`src/rtl/spi_mem_bridge_pkg.sv`:
```
// Shared constants for the SPI memory bridge: opcodes, device select, byte limit
// and the bridge FSM encoding.
package spi_mem_bridge_pkg;
  localparam logic [7:0] SPI_CMD_READ  = 8'h03;
  localparam logic [7:0] SPI_CMD_WRITE = 8'h02;
  localparam int         DEV_SEL_BIT   = 24;
  localparam int         MAX_BYTES     = 4;

  typedef enum logic [1:0] {
    ST_IDLE,
    ST_SHIFT,
    ST_DONE
  } state_t;
endpackage

```
`src/rtl/spi_mem_bridge_shift_engine.sv`:
```
// SPI mode-0 bit engine: two clk cycles per bit, MSB-first TX from a 64-bit frame,
// RX bits captured only during the data phase (bit index 32 and up).
module spi_shift_engine (
  input  logic        clk,
  input  logic        rst_n,
  input  logic        load,
  input  logic        active,
  input  logic [63:0] frame,
  input  logic [5:0]  last_bit,
  input  logic        miso,
  output logic        sclk,
  output logic        mosi,
  output logic [31:0] rx_data,
  output logic        finish
);
  logic [5:0]  cnt;
  logic        phase;
  logic [63:0] tx_sr;
  logic [31:0] rx_sr;

  always_ff @(posedge clk) begin
    if (!rst_n) begin
      cnt   <= '0;
      phase <= 1'b0;
      tx_sr <= '0;
      rx_sr <= '0;
    end else if (load) begin
      cnt   <= '0;
      phase <= 1'b0;
      tx_sr <= frame;
      rx_sr <= '0;
    end else if (active) begin
      if (!phase) begin
        phase <= 1'b1;
        // cnt[5] set means we are past opcode+address, i.e. in the data phase
        if (cnt[5])
          rx_sr <= {rx_sr[30:0], miso};
      end else begin
        phase <= 1'b0;
        tx_sr <= {tx_sr[62:0], 1'b0};
        if (cnt != last_bit)
          cnt <= cnt + 6'd1;
      end
    end
  end

  assign sclk    = phase;
  assign mosi    = tx_sr[63];
  assign rx_data = rx_sr;
  assign finish  = active & phase & (cnt == last_bit);
endmodule

```
`src/rtl/spi_mem_bridge.sv`:
```
// Bridges the core's level-held memory request onto one SPI transaction to flash
// (cs1) or serial SRAM (cs2); read data is returned left-aligned.
module spi_mem_bridge
  import spi_mem_bridge_pkg::*;
#(
  parameter logic [7:0] CMD_READ  = SPI_CMD_READ,
  parameter logic [7:0] CMD_WRITE = SPI_CMD_WRITE
) (
  input  logic        clk,
  input  logic        rst_n,
  input  logic        start_request,
  input  logic [2:0]  num_bytes,
  input  logic        is_write,
  input  logic [24:0] target_address,
  input  logic [31:0] write_value,
  output logic [31:0] fetched_value,
  output logic        request_done,
  output logic        sclk,
  output logic        mosi,
  output logic        cs1,
  output logic        cs2,
  input  logic        miso
);
  function automatic logic [2:0] sat_bytes(input logic [2:0] n);
    return (n > 3'(MAX_BYTES)) ? 3'(MAX_BYTES) : n;
  endfunction

  function automatic logic [31:0] align_tx(input logic [31:0] v, input logic [2:0] n);
    case (n)
      3'd1:    return {v[7:0], 24'h0};
      3'd2:    return {v[15:0], 16'h0};
      3'd3:    return {v[23:0], 8'h0};
      default: return v;
    endcase
  endfunction

  function automatic logic [31:0] align_rx(input logic [31:0] v, input logic [2:0] n);
    case (n)
      3'd1:    return {v[7:0], 24'h0};
      3'd2:    return {v[15:0], 16'h0};
      3'd3:    return {v[23:0], 8'h0};
      default: return v;
    endcase
  endfunction

  state_t      state, state_n;
  logic        done_flag;
  logic [2:0]  n_q;
  logic        wr_q;
  logic        load, set_done, clr_done, finish;
  logic [2:0]  n_eff;
  logic        dev_sram, special;
  logic [63:0] frame;
  logic [5:0]  last_bit;
  logic [31:0] rx_data;

  assign n_eff    = sat_bytes(num_bytes);
  assign dev_sram = target_address[DEV_SEL_BIT];
  // Flash is read-only, so a flash write completes without touching the bus
  assign special  = (n_eff == 3'd0) || (is_write && !dev_sram);
  assign frame    = {is_write ? CMD_WRITE : CMD_READ, target_address[23:0],
                     is_write ? align_tx(write_value, n_eff) : 32'h0};
  assign last_bit = 6'd31 + {n_q, 3'b000};

  always_comb begin
    state_n  = state;
    load     = 1'b0;
    set_done = 1'b0;
    clr_done = 1'b0;
    case (state)
      ST_IDLE:
        if (start_request && !done_flag) begin
          if (special) begin
            state_n  = ST_DONE;
            set_done = 1'b1;
          end else begin
            state_n = ST_SHIFT;
            load    = 1'b1;
          end
        end
      ST_SHIFT:
        if (finish) begin
          state_n  = ST_DONE;
          set_done = 1'b1;
        end
      ST_DONE:
        if (!start_request) begin
          state_n  = ST_IDLE;
          clr_done = 1'b1;
        end
      default: state_n = ST_IDLE;
    endcase
  end

  always_ff @(posedge clk) begin
    if (!rst_n) begin
      state         <= ST_IDLE;
      done_flag     <= 1'b0;
      n_q           <= '0;
      wr_q          <= 1'b0;
      cs1           <= 1'b1;
      cs2           <= 1'b1;
      fetched_value <= '0;
    end else begin
      state <= state_n;
      if (set_done)
        done_flag <= 1'b1;
      else if (clr_done)
        done_flag <= 1'b0;
      if (load) begin
        n_q  <= n_eff;
        wr_q <= is_write;
        cs1  <= dev_sram;
        cs2  <= !dev_sram;
        if (!is_write)
          fetched_value <= '0;
      end
      if (finish) begin
        cs1 <= 1'b1;
        cs2 <= 1'b1;
        if (!wr_q)
          fetched_value <= align_rx(rx_data, n_q);
      end
    end
  end

  spi_shift_engine u_engine (
    .clk      (clk),
    .rst_n    (rst_n),
    .load     (load),
    .active   (state == ST_SHIFT),
    .frame    (frame),
    .last_bit (last_bit),
    .miso     (miso),
    .sclk     (sclk),
    .mosi     (mosi),
    .rx_data  (rx_data),
    .finish   (finish)
  );

  assign request_done = done_flag & start_request;
endmodule

```
`config.mk`:
```
export PLATFORM = asap7
export DESIGN_NAME = spi_mem_bridge
export DESIGN_NICKNAME = d
export VERILOG_FILES = /design/src/rtl/spi_mem_bridge_pkg.sv /design/src/rtl/spi_mem_bridge_shift_engine.sv /design/src/rtl/spi_mem_bridge.sv
export SDC_FILE = /design/constraint.sdc
export NUM_CORES = 1
export LEC_CHECK = 0
export BUFFER_PORTS_ARGS = -buffer_cell BUFx2_ASAP7_75t_R
export CORE_AREA = 1 1 16.1 16.3
export CORNER = BC
export CTS_CLUSTER_SIZE = 24
export DETAILED_ROUTE_END_ITERATION = 7
export DIE_AREA = 0 0 17.1 17.3
export HOLD_SLACK_MARGIN = 15.0
export PLACE_DENSITY = 0.71
export SYNTH_ARGS = -nofsm -noshare
export SYNTH_HDL_FRONTEND = slang
export SYNTH_SLANG_ARGS = --single-unit
```
`constraint.sdc`:
```
# times in ps, capacitances in fF
create_clock -name clk -period 238 [get_ports clk]
set_input_delay 23.8 -clock clk [delete_from_list [all_inputs] [get_ports clk]]
set_output_delay 23.8 -clock clk [all_outputs]
set_load 0.5 [all_outputs]
```
==> results.md, run 1 <==
* CTS sink cnt at 144
* Mean post-synth cell area at 0.127 um2
* Top_reg_cell synth: DFFHQNx1
* Setup repair bufs after CTS at 0
* Most frequent cell after synthesis: DFFHQNx1
* Syn Nets at 942
* Nets at 1211
* Yosys warning count at 1
* First-pass GRT wire length at 4.17 mm
* Ports at roughly 100
* TritonCTS clock tree: done
* Tightest Pin Transition at 88.6 ps
* Pwr dens at 19100 mW/mm2
* Pins Over Slew Limit at 0
* Crit path largest cell delay at roughly 42 ps
* Inserted Clock Buffers at 17
* Total number of vias at roughly 9000
* Final setup TNS at 0 ps
* Cell Area, Synth at 112 um2
* Iteration-0 DRC Markers at 231
* Setup Skew at 4.34 ps
* Clock Latency Late Sink at 63 ps
* Status: finished, final reports clean
* Critical Path RT at 292 ps
* Post-Synthesis Cells at 877
* Total Wirelength at ~2.6 mm
* Max H-tree Level at 4
* Post-layout minimum cycle time at about 230 ps
* Peak VDD IR at 6.03 mV
* Detailed Routing Iterations Pass 1 at 4
* Fmax achieved at 4390 MHz
* Clk root buf: BUFx4
* Area Overhead vs Synth at 24.6%
* Final setup fails at 0
* Hold/Removal Path Class: input pin to register
* Post-synth ARST share at 0
* FF/Latch Area at 42.0 um2
* Post-synth top area share at 0.376
* Sequential fraction of the synthesis area at 0.376
* Synth cell types at 40
* HPWL Detailed at 1.67 mm
* Max-Cap Viols at 0
* LEAKAGE at 91.7 nW
* Commonest cells post-synth: DFFHQNx1 (144), INVx1 (120), NAND2x1 (83), OA211x2 (62), OA21x2 (57)
* CP max-delay cell: DFFHQNx1
* Die width at 17.1 um
* Port-buffer cells at 101
* CP endpoint kind: register
* Core Area at ~230 um2
* Largest delay share family, worst path: compound AO/OA/AOI/OAI gates
* FP Rows at 56
* CP bufs+invs at 3
* Starting Density at 0.490
* Diodes inserted at 0
* Crit path DAT at approximately 280 ps
* Clk buf depth at 2
* Largest area contributor in the netlist: DFFHQNx1
* CP startpoint kind: register
* Ranking of synthesized cells by area: DFFHQNx1 (38%), NAND2x1 (6.5%), OA211x2 (6.5%)
* Max-Slew Margin vs Limit at 0.723
* Total Routing Usage GR at 0.106
* Fill count at approximately 1100
* Count of state elements after synthesis at approximately 140
* Number of hold violations in the final report at 0
* Total power at 2.66 mW
* Vias in the first global route at between 8000 and 9000
* GP Congestion at approximately 0.56
* Grt ovf at 0
* Final Cycle Share at 0.958
* Critical path class: register to register
* Clk pin slew, worst setup/hold paths at 12 ps
* Worst hold margin at 16.9 ps
* Die ar. at 296 um2
* RSZ-0062 raised after global routing: no
* Area of the multi-input gates at 57.8 um2
* Routed wire per std cell at 2.05 um
* Share of cells above drive strength 1 at 0.471
* Die Height at 17.3 um
* CP max FO at 29
* Largest net degree at the start of global routing at 54
* Via density per instance at about 7.2
* DRC at 0
* Worst-path cell chain: AND4x2 -> OA211x2 -> BUFx4f -> AO32x1 -> BUFx2 -> OA211x2 -> BUFx2
* Routed Antenna Nets at 0
## worst reg2reg max path: stages (launching register included)
cell and delay (ps):
DFFHQNx1 42, AND4x2 35, OA211x2 33, BUFx4f 30, AO32x1 35, BUFx2 13
OA211x2 18, BUFx2 13
## worst paths after layout
kind / slack [ps] / startpoint / endpoint / cells past startpoint
min: 17 / write_value[6] / u_engine.tx_sr[6] / 4
max: 10 / done_flag / u_engine.tx_sr[9] / 7
min reg2reg: 36 / u_engine.tx_sr[37] / u_engine.tx_sr[37] / 1
max reg2reg: 10 / done_flag / u_engine.tx_sr[9] / 7
## layer usage
metal	global-route usage	routed length, um	vias to the layer above
M6	0	0	0
M4	0.0283	258	78
M3	0.211	1250	592
M2	0.253	1020	4805
M1	-	-	3616
M7	0	0	-
M5	0.0220	67	0
## state kept, by name, indices dropped and copies added, names as in the netlist
| register | cells |
|---|---|
| cs1 | 1 |
| cs2 | 1 |
| done_flag | 1 |
| fetched_value | 32 |
| n_q | 3 |
| state | 2 |
| u_engine.cnt | 6 |
| u_engine.rx_data | 32 |
| u_engine.sclk | 1 |
| u_engine.tx_sr | 64 |
| wr_q | 1 |
## per-stage QoR
stage / setup slack [ps] / utilization / cell area, um2 / std cells
CTS: 7.00 / 0.610 / 139 / 1270
floorplan: 24.3 / - / 112 / 877
detailed placement: 13.2 / 0.525 / 120 / 1058
global route: 5.40 / 0.610 / 139 / 1271
finish: 10.0 / 0.610 / 139 / 1271
global placement: 13.4 / 0.525 / 120 / 1058
## where the power goes
group	leakage (nW)	total [mW]	switching [mW]	internal, mW
Sequential	23.5	1.05	0.0415	1.00
Clock	5.88	1.08	0.398	0.683
Combinational	62.2	0.530	0.266	0.264
## area by class of cell
type | instances | share of cell area
Clock buffer | 24 | 0.0399
Multi-Input combinational cell | 542 | 0.416
Timing Repair Buffer | 321 | 0.176
Tap cell | 112 | 0.0235
Inverter | 120 | 0.0378
Sequential cell | 144 | 0.302
Clock inverter | 8 | 0.00482
## layout by cell type (no fill, tap or decap), types with 3 or more instances in the layout
cell type  count
AND2x2        43
AND3x1        20
AND4x1        12
AO21x1        49
AO221x1       17
AO32x1        31
AOI21x1       44
AOI221x1       5
BUFx10        16
BUFx2        283
BUFx24         4
BUFx3         29
BUFx6f         9
DFFHQNx1     144
INVx1        120
INVx3          5
INVx5          3
NAND2x1       83
NOR2x1         7
OA211x2       62
OA21x2        57
OA222x2        7
OAI21x1       20
OAI22x1       17
OR2x2          7
OR3x1         32
OR4x1          5
XOR2x2         5
## timing repair
action / CTS / global route
setup endpoints to repair: 0 / 3
hold buffers: 180 / 1
hold endpoints to repair: 62 / 8
gates resized for setup: 0 / 2
## logic make-up (layout without fill, tap and decap cells)
logic type      Yosys count  after routing  synth area share
compound gates          311            311             0.323
xor+xnor                  7              7            0.0102
buf+inv                 191            473             0.106
flops                   144            144             0.376
simple gates            224            224             0.185
No activity file was read; power rests on OpenSTA's default activity.
==> run 2, diff against run 1 <==
==> constraint.sdc (replaced) <==
# times in ps, capacitances in fF
create_clock -name clk -period 240 [get_ports clk]
set_input_delay 24 -clock clk [delete_from_list [all_inputs] [get_ports clk]]
set_output_delay 24 -clock clk [all_outputs]
set_load 0.5 [all_outputs]
==> run 2 against run 1 <==
Cell count down 0.94%. Die area is the same. Total power shrank 0.73%. Non-clock buffer count shrank 10. Critical endpoint unchanged.
==> results.md, run 2 (synthesized netlist as in run 1, its figures left out) <==
* Status: finished, final reports clean
* HPWL Detailed at 1.62 mm
* Global routing usage on M4 at 0.0259
* Vias in the first global route at 8393
* Pins Over Slew Limit at 0
* Clk root buf: BUFx4
* M3 wire length at around 1.2 mm
* Commonest non-fill, non-tap cell in the layout: BUFx2
* DRC at 0
* Top reg by flops: u_engine.tx_sr
* Max-Cap Viols at 0
* FP Rows at 56
* Combinational fraction of design power at 0.197
* Setup Skew at 3.69 ps
* First-pass GRT wire length at 4.07 mm
* Starting Density at 0.490
* Largest net degree at the start of global routing at 49
* Total power at 2.64 mW
* Core Area at 228 um2
* Iteration-0 DRC Markers at 288
* Die Height at between 15 and 20 um
* Max reg flops at 64
* GRT Max-Usage Layer: M2
* Fmax achieved at 4400 MHz
* Pwr dens at 19100 mW/mm2
* CTS sink cnt at 144
* Max-Slew Margin vs Limit at 0.704
* Routed wire per std cell at 1.99 um
* Detailed Routing Iterations Pass 1 at 6
* Routed Antenna Nets at 0
* Share of cells above drive strength 1 at 0.466
* Critical Path RT at between 200 and 300 ps
* Total number of vias at 9024
* Via density per instance at roughly 7
* CP max FO at 32
* Total Wirelength at 2.50 mm
* Worst hold margin at 17.2 ps
* Final setup fails at 0
* CP endpoint kind: register
* Layout Cells excl Fill at 1259
* Peak VDD IR at ~6.6 mV
* Seq pwr share at 0.393
* Commonest cells after routing, fill and taps aside: BUFx2 (276), DFFHQNx1 (144), INVx1 (120)
* Port-buffer cells at 101
* CP startpoint kind: register
* P_sw at 674 uW
* Final setup TNS at 0 ps
* Ports at 102
* Tightest Pin Transition at ~95 ps
* Total Routing Usage GR at 0.103
* Placed insts at 1054
* R2r endpoint: u_engine.tx_sr[9]
* R2r startpoint: done_flag
* Crit path from: done_flag
* DR WL M4 at 226 um
* M2 usage at 0.255
* GP Congestion at 0.558
* Clock power frac at 0.410
* TritonCTS clock tree: done
* Inserted Clock Buffers at 17
* Critical path endpoint: u_engine.tx_sr[9]
* Grt ovf at 0
* Die ar. at just under 300 um2
* Critical path class: register to register
* Final Cycle Share at 0.946
* Clk buf depth at 2
* Area Overhead vs Synth at 23.9%
* Clock Latency Late Sink at slightly above 60 ps
* Nets at around 1200
* Diodes inserted at 0
* RSZ-0062 raised after global routing: no
* Sw frac at 0.256
* Number of cells on the worst reg-to-reg path at 7
* Pint at 1.96 mW
* Post-layout minimum cycle time at between 200 and 250 ps
* M2 Routed Length at 1.04 mm
* LEAKAGE at 90.8 nW
* Fill count at roughly 1200
* Max H-tree Level at 4
* Die width at 17.1 um
* Number of hold violations in the final report at 0
* Reg2Reg Setup Slack at ~13 ps
* Hold/Removal Path Class: input pin to register
* Crit path DAT at 284 ps
* GR Layer Usage M3 at 0.199
* Clk pin slew, worst setup/hold paths at 12 ps
-- run 2: cell types whose count changed in the layout (fill, tap and decap cells not counted) --
cell and delta:
INVx5 -3, BUFx12 +3, INVx3 -3, BUFx3 -3, BUFx24 -1, BUFx4f +1
BUFx2 -7, INVx6 +1
-- run 2: layout make-up --
type	count	area [um2]	area share
Clock buffer	27	5.96	0.0431
Clock inverter	3	0.262	0.00190
Inverter	120	5.25	0.0380
Multi-Input combinational cell	542	57.8	0.418
Sequential cell	144	42.0	0.304
Tap cell	112	3.27	0.0236
Timing Repair Buffer	311	23.7	0.172
-- run 2: worst max-delay path, cell delays in order, from the launching register on --
cell and delay [ps]:
DFFHQNx1 41, AND4x2 22, OA211x2 40, BUFx6f 24, AO32x1 30, BUFx2 14
OA211x2 21, BUFx2 14
-- run 2: worst min path at each step --
stage                       startpoint                 end  cells past startpoint
finish                  write_value[6]   u_engine.tx_sr[6]                      4
floorplan           target_address[24]                 cs2                      2
global route            write_value[6]   u_engine.tx_sr[6]                      4
detailed placement  u_engine.tx_sr[35]  u_engine.tx_sr[35]                      1
CTS                     write_value[6]   u_engine.tx_sr[6]                      4
global placement    u_engine.tx_sr[33]  u_engine.tx_sr[33]                      1
-- run 2: what timing repair did --
item | in CTS | in global routing
setup buffers | 0 | 0
hold endpoints to repair | 69 | 0
gates resized for setup | 0 | 0
setup endpoints to repair | 0 | 0
hold buffers | 175 | 0
-- run 2: power groups by stage --
stage | combinational, mW | sequential (mW) | clock [mW]
floorplan | 0.392 | 1.06 | 0
global placement | 0.440 | 1.07 | 0
detailed placement | 0.442 | 1.07 | 0
CTS | 0.512 | 1.04 | 1.09
global route | 0.538 | 1.04 | 1.11
finish | 0.518 | 1.04 | 1.08
-- run 2: metrics by stage --
stage | util | setup WS, ps | cell area, um2
2_1_floorplan | - | 26.3 | 112
3_3_place_gp | 0.523 | 21.2 | 119
3_5_place_dp | 0.523 | 18.4 | 119
4_1_cts | 0.607 | 21.5 | 138
5_1_grt | 0.607 | 11.3 | 138
6_report | 0.607 | 12.9 | 138
-- run 2: per-layer routing --
layer  vias to the layer above  share of wire
M5                           0          0.023
M1                        3593              -
M3                         563           0.47
M2                        4789           0.41
M4                          79          0.090
M6                           0              0
M7                           -              0
==> run 3, diff against run 2 <==
--- a/config.mk
+++ b/config.mk
@@ -5,12 +5,13 @@
 export SDC_FILE = /design/constraint.sdc
 export NUM_CORES = 1
 export LEC_CHECK = 0
-export BUFFER_PORTS_ARGS = -buffer_cell BUFx2_ASAP7_75t_R
+export BUFFER_PORTS_ARGS = -buffer_cell BUFx4_ASAP7_75t_R
 export CORE_AREA = 1 1 16.1 16.3
 export CORNER = BC
 export CTS_CLUSTER_SIZE = 24
 export DETAILED_ROUTE_END_ITERATION = 7
 export DIE_AREA = 0 0 17.1 17.3
+export GPL_TIMING_DRIVEN = 0
 export HOLD_SLACK_MARGIN = 15.0
 export PLACE_DENSITY = 0.71
 export SYNTH_ARGS = -nofsm -noshare
==> run 3 against run 2 <==
Clock power barely moved. Combinational power rose by 4.6%. Register-to-register slack got worse by 7 ps. Sequential share of layout area fell by 0.84 points. Die area did not move. Sequential power barely moved. Critical path type unchanged. Largest cell class unchanged. Highest routed layer unchanged.
==> results.md, run 3 (synthesized netlist as in run 1, its figures left out) <==
* Total Routing Usage GR at 0.108
* CP max FO at 10
* R2r startpoint: state[0]
* Final Cell Area at 142 um2
* Sw frac at 0.262
* Max reg flops at 64
* Diodes inserted at 0
* Clk pin slew, worst setup/hold paths at 12 ps
* CP startpoint kind: register
* Final setup TNS at 0 ps
* HP Start: target_address[22]
* TritonCTS clock tree: done
* Clock Latency Late Sink at 65 ps
* CTS sink cnt at 144
* GP Congestion at approximately 0.55
* M3 wire length at 1.23 mm
* Max H-tree Level at 4
* RSZ-0062 raised after global routing: no
* LEAKAGE at 95.4 nW
* Port-buffer cells at 100
* Pwr dens at 18800 mW/mm2
* Tightest Pin Transition at 56.0 ps
* Ports at 102
* Pins Over Slew Limit at 0
* Number of hold violations in the final report at 0
* Total Wirelength at 2.65 mm
* Grt ovf at 0
* Core Area at 228 um2
* Fmax achieved at between 4000 and 5000 MHz
* FP Rows at 56
* Share of cells above drive strength 1 at 0.470
* Pint at between 1.5 and 2 mW
* Die ar. at between 200 and 300 um2
* Status: finished, final reports clean
* HPWL Detailed at 1.88 mm
* Clock power frac at 0.409
* Die width at 17.1 um
* Highest routed metal layer: M5
* Max-Slew Margin vs Limit at 0.825
* Clk buf depth at 2
* Final Cycle Share at 0.977
* Combinational fraction of design power at 0.203
* Worst hold margin at between 15 and 20 ps
* Routed wire per std cell at 2.09 um
* Setup repair bufs after CTS at 0
* Max-Cap Viols at 0
* Placed insts at 1089
* Nets at between 1000 and 1500
* First-pass GRT wire length at 4.16 mm
* Commonest non-fill, non-tap cell in the layout: BUFx2
* Die Height at ~17 um
* Area of the multi-input gates at around 58 um2
* Seq pwr share at 0.389
* Crit path DAT at 288 ps
* Area Overhead vs Synth at 27.5%
* Routed Antenna Nets at 0
* Clk root buf: BUFx4
* Fill count at roughly 1100
* Top reg by flops: u_engine.tx_sr
* Peak VDD IR at 6.20 mV
* Post-layout minimum cycle time at 235 ps
* Starting Density at 0.490
* Setup Skew at 6.76 ps
* DP Area at 125 um2
* Critical Path RT at 294 ps
* Inserted Clock Buffers at 17
* Hold/Removal Path Class: input pin to register
* Vias in the first global route at ~8500
* Crit path from: state[0]
* CP endpoint kind: register
* Final setup fails at 0
* P_sw at 699 uW
* Largest net degree at the start of global routing at 17
* DR WL M4 at 252 um
* Detailed Routing Iterations Pass 1 at 4
* Iteration-0 DRC Markers at 283
* Critical path class: register to register
* FF/Latch Area at 42.0 um2
* Commonest cells after routing, fill and taps aside: BUFx2 (200), DFFHQNx1 (142), INVx1 (120)
* Total number of vias at 9263
* Layout Cells excl Fill at 1269
* DRC at 0
* Via density per instance at 7.30
* M2 Routed Length at 1.10 mm
-- run 3: cell types whose count changed in the layout (fill, tap and decap cells not counted), moves of 2 or more --
cell / change
BUFx6f: +2
BUFx12: -2
INVx5: +4
DFFHQNx2: +2
BUFx12f: +2
BUFx4: +100
DFFHQNx1: -2
BUFx2: -76
BUFx3: -22
-- run 3: worst paths after layout --
path	end	slack, ps	depth (start not counted)
worst max-delay path	u_engine.tx_sr[14]	5	8
worst min-delay path	u_engine.tx_sr[54]	16	5
worst max register to register	u_engine.tx_sr[14]	5	8
worst min register to register	u_engine.tx_sr[42]	36	1
-- run 3: what timing repair did --
action,in CTS,in global routing
hold buffers,130,18
endpoints found under the hold margin,65,18
gates resized for setup,0,2
endpoints found under the setup margin,0,2
-- run 3: routing by layer --
metal  GRT usage  vias to the layer above
M1             -                     3612
M2         0.270                     4942
M3         0.204                      624
M4        0.0277                       85
M5        0.0247                        0
M6             0                        0
M7             0                        -
-- run 3: worst max-delay path, stage by stage, from the launching register on --
cell,delay [ps]
DFFHQNx2,51
AND4x2,36
AND4x1,24
BUFx3,20
AND2x4,21
BUFx6f,16
AO32x1,19
BUFx2,13
OA211x2,17
-- run 3: stage by stage --
stage / setup WS (ps) / total power [mW] / util
4_1_cts: 8.96 / 2.66 / 0.618
3_3_place_gp: 10.7 / 1.55 / 0.549
6_report: 5.49 / 2.67 / 0.624
3_5_place_dp: 9.63 / 1.55 / 0.549
2_1_floorplan: 26.3 / 1.45 / -
5_1_grt: 1.27 / 2.73 / 0.624
-- run 3: cell type report --
cell class | instances | area share
Clock inverter | 7 | 0.00441
Inverter | 120 | 0.0369
Clock buffer | 25 | 0.0403
Buffer | 71 | 0.0463
Multi-Input combinational cell | 542 | 0.406
Sequential cell | 144 | 0.295
Timing Repair Buffer | 248 | 0.148
Tap cell | 112 | 0.0230
-- run 3: power by group through the flow --
stage                     Combinational, mW  Clock [mW]  Sequential [mW]
after floorplan                       0.392           0             1.06
after global placement                0.483           0             1.07
after detailed placement              0.485           0             1.07
after CTS                             0.531        1.09             1.04
after global routing                  0.562        1.13             1.04
final                                 0.542        1.09             1.04
